--- src/rtl/mem_sram_ctrl_pkg.sv ---
// Shared constants and FSM encoding for the MEM-stage SRAM controller.
// The controller splits each 32-bit access into two 16-bit SRAM half-accesses.
package mem_sram_ctrl_pkg;

  localparam int DEF_WORD_LEN      = 32;
  localparam int DEF_SRAM_DW       = 16;
  localparam int DEF_SRAM_AW       = 18;
  localparam int DEF_WAIT_CYCLES   = 2;
  localparam int DEF_DATA_MEM_BASE = 1024;
  localparam int TIMER_W           = 4;

  typedef enum logic [1:0] {
    ST_IDLE,
    ST_LO,
    ST_HI,
    ST_DONE
  } state_e;

endpackage

--- src/rtl/sram_phase_timer.sv ---
// Loadable down-counter that times one SRAM half-access.
// The last_o flag marks the final cycle of the phase.
module sram_phase_timer
  import mem_sram_ctrl_pkg::*;
#(
  parameter logic [TIMER_W-1:0] LOAD_VAL = TIMER_W'(1)
) (
  input  logic clk_i,
  input  logic rst_i,
  input  logic start_i,
  output logic last_o
);

  logic [TIMER_W-1:0] count_q, count_d;

  always_comb begin
    count_d = count_q;
    if (start_i) begin
      count_d = LOAD_VAL;
    end else if (count_q != '0) begin
      count_d = count_q - TIMER_W'(1);
    end
  end

  always_ff @(posedge clk_i) begin
    if (rst_i) begin
      count_q <= '0;
    end else begin
      count_q <= count_d;
    end
  end

  assign last_o = (count_q == '0);

endmodule

--- src/rtl/mem_sram_ctrl.sv ---
// MEM-stage data-memory controller: turns a 32-bit load/store into two
// timed 16-bit SRAM accesses and freezes the pipeline while it runs.
module mem_sram_ctrl
  import mem_sram_ctrl_pkg::*;
#(
  parameter int WORD_LEN      = DEF_WORD_LEN,
  parameter int SRAM_DW       = DEF_SRAM_DW,
  parameter int SRAM_AW       = DEF_SRAM_AW,
  parameter int WAIT_CYCLES   = DEF_WAIT_CYCLES,
  parameter int DATA_MEM_BASE = DEF_DATA_MEM_BASE
) (
  input  logic                clk,
  input  logic                rst,
  input  logic                MEM_R_EN,
  input  logic                MEM_W_EN,
  input  logic [WORD_LEN-1:0] address,
  input  logic [WORD_LEN-1:0] writeData,
  output logic [WORD_LEN-1:0] memData,
  output logic                ready,
  output logic [SRAM_AW-1:0]  SRAM_ADDR,
  output logic [SRAM_DW-1:0]  SRAM_DQ_O,
  input  logic [SRAM_DW-1:0]  SRAM_DQ_I,
  output logic                SRAM_DQ_OE,
  output logic                SRAM_WE_N
);

  localparam int                 WORD_AW    = SRAM_AW - 1;
  localparam logic [TIMER_W-1:0] TIMER_LOAD = TIMER_W'(WAIT_CYCLES - 1);

  state_e              state_q, state_d;
  logic [WORD_AW-1:0]  word_q, word_d;
  logic [WORD_LEN-1:0] wdata_q, wdata_d;
  logic                isWrite_q, isWrite_d;
  logic [SRAM_DW-1:0]  memLo_q, memLo_d;
  logic [SRAM_DW-1:0]  memHi_q, memHi_d;

  logic                request;
  logic                timerStart;
  logic                timerLast;
  logic                inPhase;
  logic                hiPhase;
  logic                driveWrite;
  logic [WORD_LEN-1:0] offset;
  logic                unusedOffsetBits;

  assign request = MEM_R_EN | MEM_W_EN;
  assign offset  = address - WORD_LEN'(DATA_MEM_BASE);
  // Byte-offset bits and bits beyond the SRAM range do not reach the pads.
  assign unusedOffsetBits = ^{offset[WORD_LEN-1:SRAM_AW+1], offset[1:0]};

  sram_phase_timer #(
    .LOAD_VAL(TIMER_LOAD)
  ) u_timer (
    .clk_i  (clk),
    .rst_i  (rst),
    .start_i(timerStart),
    .last_o (timerLast)
  );

  always_comb begin
    state_d    = state_q;
    word_d     = word_q;
    wdata_d    = wdata_q;
    isWrite_d  = isWrite_q;
    memLo_d    = memLo_q;
    memHi_d    = memHi_q;
    timerStart = 1'b0;
    case (state_q)
      ST_IDLE: begin
        if (request) begin
          word_d     = offset[SRAM_AW:2];
          wdata_d    = writeData;
          isWrite_d  = MEM_W_EN;
          timerStart = 1'b1;
          state_d    = ST_LO;
        end
      end
      ST_LO: begin
        if (timerLast) begin
          if (!isWrite_q) memLo_d = SRAM_DQ_I;
          timerStart = 1'b1;
          state_d    = ST_HI;
        end
      end
      ST_HI: begin
        if (timerLast) begin
          if (!isWrite_q) memHi_d = SRAM_DQ_I;
          state_d = ST_DONE;
        end
      end
      ST_DONE: state_d = ST_IDLE;
      default: state_d = ST_IDLE;
    endcase
  end

  always_ff @(posedge clk) begin
    if (rst) begin
      state_q   <= ST_IDLE;
      word_q    <= '0;
      wdata_q   <= '0;
      isWrite_q <= 1'b0;
      memLo_q   <= '0;
      memHi_q   <= '0;
    end else begin
      state_q   <= state_d;
      word_q    <= word_d;
      wdata_q   <= wdata_d;
      isWrite_q <= isWrite_d;
      memLo_q   <= memLo_d;
      memHi_q   <= memHi_d;
    end
  end

  // Pads stay quiet while reset is held, even before the state register clears.
  assign inPhase    = ((state_q == ST_LO) || (state_q == ST_HI)) && !rst;
  assign hiPhase    = (state_q == ST_HI);
  assign driveWrite = inPhase && isWrite_q;

  always_comb begin
    ready      = 1'b0;
    SRAM_ADDR  = '0;
    SRAM_DQ_O  = '0;
    SRAM_DQ_OE = 1'b0;
    SRAM_WE_N  = 1'b1;
    if (rst) begin
      ready = 1'b1;
    end else begin
      case (state_q)
        ST_IDLE: ready = ~request;
        ST_DONE: ready = 1'b1;
        default: ready = 1'b0;
      endcase
    end
    if (inPhase) begin
      SRAM_ADDR = {word_q, hiPhase};
    end
    if (driveWrite) begin
      SRAM_DQ_OE = 1'b1;
      SRAM_DQ_O  = hiPhase ? wdata_q[WORD_LEN-1:SRAM_DW] : wdata_q[SRAM_DW-1:0];
      // Strobe released on the final phase cycle for address/data hold.
      SRAM_WE_N  = timerLast;
    end
  end

  assign memData = {memHi_q, memLo_q};

endmodule

--- config.mk ---
export PLATFORM = ihp-sg13g2
export DESIGN_NAME = mem_sram_ctrl
export DESIGN_NICKNAME = d
export VERILOG_FILES = /design/src/rtl/mem_sram_ctrl_pkg.sv /design/src/rtl/sram_phase_timer.sv /design/src/rtl/mem_sram_ctrl.sv
export SDC_FILE = /design/constraint.sdc
export NUM_CORES = 1
export LEC_CHECK = 0
export ABC_AREA = 1
export BUFFER_PORTS_ARGS = -buffer_cell sg13g2_buf_2
export CAP_MARGIN = 20
export CORE_MARGIN = 24
export CORE_UTILIZATION = 50
export CTS_CLUSTER_SIZE = 7
export DETAILED_ROUTE_END_ITERATION = 8
export GPL_TIMING_DRIVEN = 1
export PLACE_DENSITY = 0.8
export RECOVER_POWER = 100
export SYNTH_ARGS = -nofsm -noshare
export SYNTH_HDL_FRONTEND = slang
export SYNTH_SLANG_ARGS = --single-unit
--- constraint.sdc ---
create_clock -name clk -period 2.1 [get_ports clk]
set_input_delay 0.315 -clock clk [delete_from_list [all_inputs] [get_ports clk]]
set_output_delay 0.315 -clock clk [all_outputs]
set_load 0.005 [all_outputs]
==> results.cfg, run 1 <==
[job]
maxCapViolCount = 0

[timing]
drv_fanout = 1
hold_viol = 0
fin_skew_ns = 0.00487
max_freq_mhz = 543
relSlewSlack_pct = 87.1
worstMarginPinSlew_ns = 0.323
setup_tns_ns = 0
drv_slew = 0
setup_violations = 0
min_period_ns = 1.84
fin_crit_sh_pct = 87.6
rsz0062_at_grt = no

[power]
p_leak_nw = 327
cellPowerDensity_nw_per_um2 = 481
total_power_w = 0.00471
vdd_drop_max_v = 0.00663

[die]
rows = 31
dieArea_um2 = 29300
taps = 0
fp.dieH_um = 171
start_util_pct = 52.6
ioPinCount = 153
core_area_um2 = 14400
die_x_um = 171

[finish]
layout.nets = 829
syn2layout_area_growth_pct = 29.2
final_core_util_pct = 68.0
fin_area_um2 = 9790
drive_gt1_share_pct = 12.1
diodes = 0

[min_path]
hp-class = in2reg
holdCritStartpoint = rst

[clock_tree]
clk_path_buf_depth = 2
root_buffer = buf_4
cts.repair.resized = 0
cts_made_buffers = 17
clk_pin_slew_ns = 0.03
cts_max_level = 4
cts_setup_buffers = 0
clock-sinks = 88
ctsHoldBuffers = 0
clock_latency_ns = 0.33
cts_tree = built

[global_route]
groute.usage.overall_pct = 7.77
grt_pass1_vias = 3912
grt_max_degree = 17
overflow = 0
grt_pass1_wl_um = 25500
antenna_found_initial = 0

[yosys]
syn_inst = 489
yosysWarnings = 1
syn_avg_cell_area_um2 = 15.5
yosysSeqAreaShare_pct = 56.9
yosysUniqueCellTypes = 21
netlist_area_um2 = 7570
synth-seq-cells = 88

[placement]
gp_congestion = 0.575
io_buffers = 137
post_dp_cell_area_um2 = 9510
dp_hpwl_um = 14200

[drt]
highest_layer = Metal4
drt-metal2-wl_um = 9560
routedWlPerCell_um = 22.5
drc_errors = 0
dr.pass1.iters = 5
routed_wl_um = 16900
antenna_left = 0
wl_metal3_um = 7140
drt_iter0_markers = 166
viasPerCell = 5.06
num_vias = 3799
metal4_length_um = 208

[setup_path]
worstPathRequired_ns = 1.78
r2r-start = u_timer.count_q[0]
ff2ff_setup_slack_ns = 0.39
crit_start = state_q[1]
critPathCaptureType = output port
worstPathArrival_ns = 1.52
crit_path_start_kind = flip-flop
critical_path_class = reg2out
worst-path-max-fanout = 8

[status]
status = complete, but fails checks
violations = max-fanout violations
## cells in the mapped netlist
master | count | area share [%]
o21ai_1 | 83 | 9.9
buf_2 | 7 | 0.84
buf_1 | 20 | 1.9
buf_4 | 4 | 0.77
xor2_1 | 3 | 0.57
a21oi_1 | 102 | 12
nor2b_1 | 12 | 1.4
nor3_1 | 4 | 0.48
nand2_1 | 10 | 0.96
nand3_1 | 5 | 0.60
nor2_2 | 3 | 0.43
xnor2_1 | 2 | 0.38
a21o_1 | 1 | 0.17
nor2_1 | 47 | 4.5
nand2b_1 | 2 | 0.24
inv_1 | 87 | 6.3
dfrbpq_1 | 88 | 57
nand2_2 | 3 | 0.43
nor3_2 | 3 | 0.65
inv_2 | 2 | 0.19
tiehi | 1 | 0.096
## worst paths after layout
path | end | depth (start not counted)
setup reg to reg | memLo_q[7] | 8
setup / recovery | SRAM_DQ_O[8] | 7
hold reg to reg | u_timer.count_q[3] | 2
hold / removal | isWrite_q | 2
## per-stage QoR
| stage | worst slack (ns) | std cells | hold WS, ns |
|---|---|---|---|
| 4_1_cts | 0.168 | 751 | 0.125 |
| 2_1_floorplan | 0.892 | 576 | 0.267 |
| 3_3_place_gp | 0.520 | 726 | 0.274 |
| 6_report | 0.260 | 751 | 0.137 |
| 3_5_place_dp | 0.473 | 726 | 0.280 |
| 5_1_grt | 0.0631 | 751 | 0.108 |
## power breakdown
part	internal, W	switching [W]	total (W)
clock network	0.000586	0.000430	0.00102
registers	0.00274	0.0000992	0.00284
logic	0.000306	0.000544	0.000850
total	0.00363	0.00107	0.00471
## logic make-up after synthesis
| group | synth area share (%) |
|---|---|
| buffers and inverters | 9.97 |
| DFF | 56.9 |
| AOI/OAI and AO/OA | 22.3 |
| other | 0.0958 |
| and+or+nand+nor | 9.73 |
| xor gates and xnor gates | 0.958 |
## critical path: stages (launching register included)
cell      delay (ns)
dfrbpq_1        0.19
inv_1           0.07
nor2_1          0.24
buf_1           0.21
buf_1           0.19
a21oi_1         0.10
nor2_1          0.08
buf_1           0.10
## sequential cells by signal, indices dropped and copies added, names as in the netlist
name	count
wdata_q	32
word_q	17
memHi_q	16
memLo_q	16
u_timer.count_q	4
state_q	2
isWrite_q	1
## cell usage in the layout (no fill, tap or decap), types with 2 or more instances in the layout
cell	netlist	layout
dfrbpq_1	88	88
buf_8	0	16
nor2b_1	12	12
nor2_2	3	2
xnor2_1	2	2
nor3_1	4	6
nand2b_1	2	2
nand3_1	5	5
a21oi_1	102	102
xor2_1	3	3
o21ai_1	83	83
inv_1	87	96
nor2_1	47	48
buf_1	20	112
nand2_1	10	12
tiehi	1	88
buf_2	7	69
## layout make-up
class                   instances  area (um^2)
inverters                      89          486
clock buffers                  17          392
fillers                       783         4610
flip-flops and latches         88         4310
multi-input cells             280         2470
repair buffers                181         1440
tie cells                      88          639
clock inverters                 8         43.5
## metal layers
| metal | up-vias | global-route usage [%] |
|---|---|---|
| Metal1 | 2078 | - |
| Metal2 | 1669 | 20.5 |
| Metal3 | 52 | 11.6 |
| Metal4 | 0 | 0 |
| Metal5 | - | 0 |
Power figures use the tool's default switching activity.
==> run 2, diff against run 1 <==
--- a/config.mk
+++ b/config.mk
@@ -12,7 +12,7 @@
 export CORE_UTILIZATION = 50
 export CTS_CLUSTER_SIZE = 7
 export DETAILED_ROUTE_END_ITERATION = 8
-export GPL_TIMING_DRIVEN = 1
+export GPL_TIMING_DRIVEN = 0
 export PLACE_DENSITY = 0.8
 export RECOVER_POWER = 100
 export SYNTH_ARGS = -nofsm -noshare
==> constraint.sdc (replaced) <==
create_clock -name clk -period 2.1 [get_ports clk]
set_input_delay 0.315 -clock clk [delete_from_list [all_inputs] [get_ports clk]]
set_output_delay 0.315 -clock clk [all_outputs]
set_load 0.02 [all_outputs]
==> run 2 against run 1 <==
The run still ends with max-fanout violations unresolved. Combinational power is 19% higher. Clock skew hardly changed. Register-to-register slack better by 0.04 ns. Die area stayed put. Critical endpoint is now SRAM_DQ_O[14].
==> results.cfg, run 2 (same netlist as run 1, synthesis figures left out) <==
[clock_tree]
clock_latency_ns = 0.34
cts_tree = built
ctsHoldBuffers = 0
root_buffer = buf_4
clk_path_buf_depth = 2
cts_made_buffers = 17
clk_pin_slew_ns = 0.03
clock-sinks = 88
cts_max_level = 4

[drt]
metal4_length_um = 443
routed_wl_um = 18700
num_vias = 3958
drt-metal2-wl_um = 10100
antenna_left = 0
routedWlPerCell_um = 24.3
highest_layer = Metal4
viasPerCell = 5.15
wl_metal3_um = 8110
dr.pass1.iters = 4
drc_errors = 0
drt_iter0_markers = 244

[finish]
ff_latch_area_um2 = 4310
layout.nets = 847
largest_reg_flops = 32
drive_gt1_share_pct = 13.3
top_register = wdata_q
final_core_util_pct = 69.0
multi_input_area_um2 = 2480
final_cell_mix = buf_1 (120), a21oi_1 (102), inv_1 (97)
fillers = 789
syn2layout_area_growth_pct = 31.2
diodes = 0
final_common_cell = buf_1
largest_registers = wdata_q: 32 flops, word_q: 17 flops
final_cells = 769

[timing]
fin_crit_sh_pct = 92.3
drv_slew = 0
drv_fanout = 1
hold_viol = 0
worstMarginPinSlew_ns = 0.213
rsz0062_at_grt = no
setup_violations = 0
fin_skew_ns = 0.00522
min_period_ns = 1.94
setup_tns_ns = 0
relSlewSlack_pct = 91.5
max_freq_mhz = 516

[global_route]
groute.usage.overall_pct = 8.58
overflow = 0
antenna_found_initial = 0
grt_pass1_vias = 4115
grt_pass1_wl_um = 28000
grt_max_degree = 17

[placement]
dp_cells = 744
io_buffers = 137
gp_congestion = 0.557
dp_hpwl_um = 15600

[die]
core_area_um2 = 14400
rows = 31
ioPinCount = 153
die_x_um = 171
taps = 0
fp.dieH_um = 171
dieArea_um2 = 29300
start_util_pct = 52.6

[status]
violations = max-fanout violations
status = complete, but fails checks

[setup_path]
worstPathArrival_ns = 1.62
critPathCaptureType = output port
worstPathRequired_ns = 1.78
crit_path_start_kind = flip-flop
worst-path-max-fanout = 8
crit_path_cell_trace = inv_1, o21ai_1, nor2_1, inv_1, nor2_2, inv_1, buf_1, buf_1, nor2_1, buf_1
max_stage_delay_ns = 0.21
critical_path_class = reg2out
cp_slowest_cell = dfrbpq_1

[min_path]
hp-class = in2reg

[power]
cellPowerDensity_nw_per_um2 = 490
vdd_drop_max_v = 0.00585
p_leak_nw = 319

[job]
maxCapViolCount = 0
==> run 2: cell type report <==
class / count / area share, %
plain buffers: 31 / 2.26
clock buffers: 17 / 3.94
clock inverters: 8 / 0.438
inverters: 89 / 4.87
multi-input cells: 280 / 25.0
flip-flops and latches: 88 / 43.4
tie cells: 88 / 6.43
repair buffers: 168 / 13.7
==> run 2: metal layers <==
metal,up-vias,GRT usage (%)
Metal1,2116,-
Metal2,1749,22.0
Metal5,-,0
Metal3,93,13.2
Metal4,0,0.108
==> run 2: what timing repair did <==
action	4_1_cts	5_1_grt
setup buffers	0	0
endpoints found under the setup margin	0	1
gates resized for setup	0	2
endpoints found under the hold margin	0	0
==> run 2: worst max-delay path: cells and delay by family, from the launching register on <==
family	cells	cell delay (ns)
and+or+nand+nor	3	0.18
buffers and inverters	6	0.76
DFF	1	0.21
AOI/OAI and AO/OA	1	0.14
==> run 2: final timing paths <==
kind | from | to | slack (ns) | depth (start not counted)
min | address[10] | word_q[8] | 0.14 | 2
max reg2reg | u_timer.count_q[0] | memLo_q[12] | 0.43 | 8
max | state_q[1] | SRAM_DQ_O[14] | 0.16 | 10
min reg2reg | memHi_q[0] | memHi_q[0] | 0.29 | 2
==> run 2: where the power goes <==
part	switching, W	internal [W]
combinational	0.000683	0.000330
clock	0.000430	0.000586
sequential	0.000100	0.00274
==> run 2: through the flow <==
| stage | power [W] | hold WS (ns) | setup WS (ns) | instance area (um^2) |
|---|---|---|---|---|
| global route | 0.00511 | 0.123 | 0.0303 | 9940 |
| floorplan | 0.00349 | 0.267 | 0.728 | 8200 |
| CTS | 0.00495 | 0.118 | 0.146 | 10100 |
| global placement | 0.00382 | 0.275 | 0.519 | 9450 |
| detailed placement | 0.00394 | 0.280 | 0.438 | 9670 |
| finish | 0.00487 | 0.143 | 0.162 | 9940 |
==> run 3, diff against run 2 <==
--- a/config.mk
+++ b/config.mk
@@ -8,12 +8,11 @@
 export ABC_AREA = 1
 export BUFFER_PORTS_ARGS = -buffer_cell sg13g2_buf_2
 export CAP_MARGIN = 20
-export CORE_MARGIN = 24
 export CORE_UTILIZATION = 50
 export CTS_CLUSTER_SIZE = 7
 export DETAILED_ROUTE_END_ITERATION = 8
 export GPL_TIMING_DRIVEN = 0
-export PLACE_DENSITY = 0.8
+export PLACE_DENSITY = 0.87
 export RECOVER_POWER = 100
 export SYNTH_ARGS = -nofsm -noshare
 export SYNTH_HDL_FRONTEND = slang
==> run 3 against run 2 <==
Flip-flop and latch count unchanged. First-iteration DRC count decreased by 2.5%. Cell count stayed put. Critical path type unchanged. The run still ends with max-fanout violations unresolved. Non-clock buffer count is the same. Setup slack improved by 0.045 ns. Via count rose by 3.5%. Cell area down 0.11%.
==> results.cfg, run 3 (same netlist as run 1, synthesis figures left out) <==
[placement]
post_dp_cell_area_um2 = 9670
gp_congestion = 0.568
dp_hpwl_um = 15300
io_buffers = 137

[clock_tree]
cts_tree = built
clk_path_buf_depth = 2
clock_latency_ns = 0.33
root_buffer = buf_4
cts_made_buffers = 17
ctsHoldBuffers = 0
clk_pin_slew_ns = 0.03
cts_max_level = 4
clock-sinks = 88

[die]
dieArea_um2 = 25000
taps = 0
start_util_pct = 51.2
ioPinCount = 153
die_x_um = 158
fp.dieH_um = 158
rows = 32
core_area_um2 = 14800

[global_route]
grt-busiest-layer = Metal2
groute.usage.overall_pct = 10.3
gr-usage-metal2_pct = 26.3
antenna_found_initial = 0
grt_pass1_vias = 4217
grt_pass1_wl_um = 28600
grt_max_degree = 17
grt_use_metal4_pct = 0
grt_util_metal3_pct = 16.0
overflow = 0

[finish]
final_common_cell = buf_1
largest_reg_flops = 32
final_cell_mix = buf_1 (126), a21oi_1 (102), inv_1 (97)
syn2layout_area_growth_pct = 31.1
largest_registers = wdata_q: 32 flops, word_q: 17 flops
layout.nets = 847
top_register = wdata_q
diodes = 0
fin_area_um2 = 9930
drive_gt1_share_pct = 12.5
fillers = 792

[power]
intPower_w = 0.00366
p_sw_w = 0.00124
vdd_drop_max_v = 0.00688
power_frac_clock_pct = 20.9
combPwrFrac_pct = 21.0
pwr-share-seq_pct = 58.1
total_power_w = 0.00490
cellPowerDensity_nw_per_um2 = 493
p_leak_nw = 348
switching_share_pct = 25.3

[setup_path]
crit_top_cell = buf_1
worstPathArrival_ns = 1.58
crit_path_start_kind = flip-flop
crit_path_cell_trace = inv_1, o21ai_1, nor2_1, inv_1, buf_1, buf_1, buf_2, nor2_1, buf_1
worstPathRequired_ns = 1.78
max_stage_delay_ns = 0.20
critical_path_class = reg2out
critPathCaptureType = output port
cp_slowest_cell = dfrbpq_1
worst-path-max-fanout = 8

[drt]
num_vias = 4097
viasPerCell = 5.33
dr.pass1.iters = 4
antenna_left = 0
routedWlPerCell_um = 24.3
routed_wl_um = 18700
drt_iter0_markers = 238
drc_errors = 0

[timing]
worstMarginPinSlew_ns = 0.227
fin_skew_ns = 0.00583
hold_viol = 0
min_period_ns = 1.89
setup_tns_ns = 0
rsz0062_at_grt = no
max_freq_mhz = 528
setup_violations = 0
relSlewSlack_pct = 91.0
fin_crit_sh_pct = 90.2
drv_slew = 0
drv_fanout = 1

[min_path]
hp-class = in2reg

[status]
violations = max-fanout violations
status = complete, but fails checks

[job]
maxCapViolCount = 0
==> run 3: repair_timing <==
item,in CTS,in global routing
gates resized for setup,0,2
setup endpoints to repair,0,9
setup buffers,0,0
endpoints found under the hold margin,0,0
==> run 3: path summary, 6_finish.rpt <==
kind | slack (ns) | endpoint | cells past startpoint | startpoint
max | 0.21 | SRAM_ADDR[7] | 9 | state_q[1]
min | 0.15 | word_q[8] | 2 | address[10]
max reg2reg | 0.38 | memLo_q[2] | 8 | u_timer.count_q[0]
min reg2reg | 0.29 | memHi_q[9] | 2 | memHi_q[9]
==> run 3: through the flow <==
| stage | utilization, % | std cells | hold WS, ns | worst slack [ns] |
|---|---|---|---|---|
| 6_report | 67.1 | 769 | 0.146 | 0.207 |
| 5_1_grt | 67.1 | 769 | 0.126 | 0.0332 |
| 4_1_cts | 68.3 | 769 | 0.127 | 0.114 |
| 3_5_place_dp | 65.3 | 744 | 0.278 | 0.361 |
| 3_3_place_gp | 63.8 | 713 | 0.274 | 0.552 |
| 2_1_floorplan | - | 576 | 0.267 | 0.728 |
==> run 3: routing by layer <==
| layer | part of all wire (%) | routed length (um) |
|---|---|---|
| Metal5 | 0 | 0 |
| Metal4 | 2.6 | 485 |
| Metal3 | 44 | 8210 |
| Metal2 | 53 | 9980 |
==> run 3: layout make-up <==
| type | count | area [um^2] | area share, % |
|---|---|---|---|
| plain buffers | 31 | 227 | 2.28 |
| multi-input cells | 280 | 2480 | 25.0 |
| clock inverters | 8 | 43.5 | 0.439 |
| flip-flops and latches | 88 | 4310 | 43.4 |
| repair buffers | 168 | 1350 | 13.6 |
| tie cells | 88 | 639 | 6.43 |
| clock buffers | 17 | 392 | 3.95 |
| inverters | 89 | 484 | 4.88 |
==> run 3: power by group through the flow <==
stage                     logic (W)  clock network [W]  registers [W]
after floorplan            0.000582                  0        0.00290
after global placement     0.000960                  0        0.00286
after detailed placement    0.00107                  0        0.00287
after CTS                   0.00108            0.00104        0.00285
after global routing        0.00116            0.00111        0.00287
final                       0.00103            0.00102        0.00285
==> run 3: worst max-delay path, delay by kind of cell (launching register included) <==
kind	cells	cell delay, ns
AOI/OAI and AO/OA	1	0.13
and+or+nand+nor	2	0.12
buffers and inverters	6	0.79
DFF	1	0.20
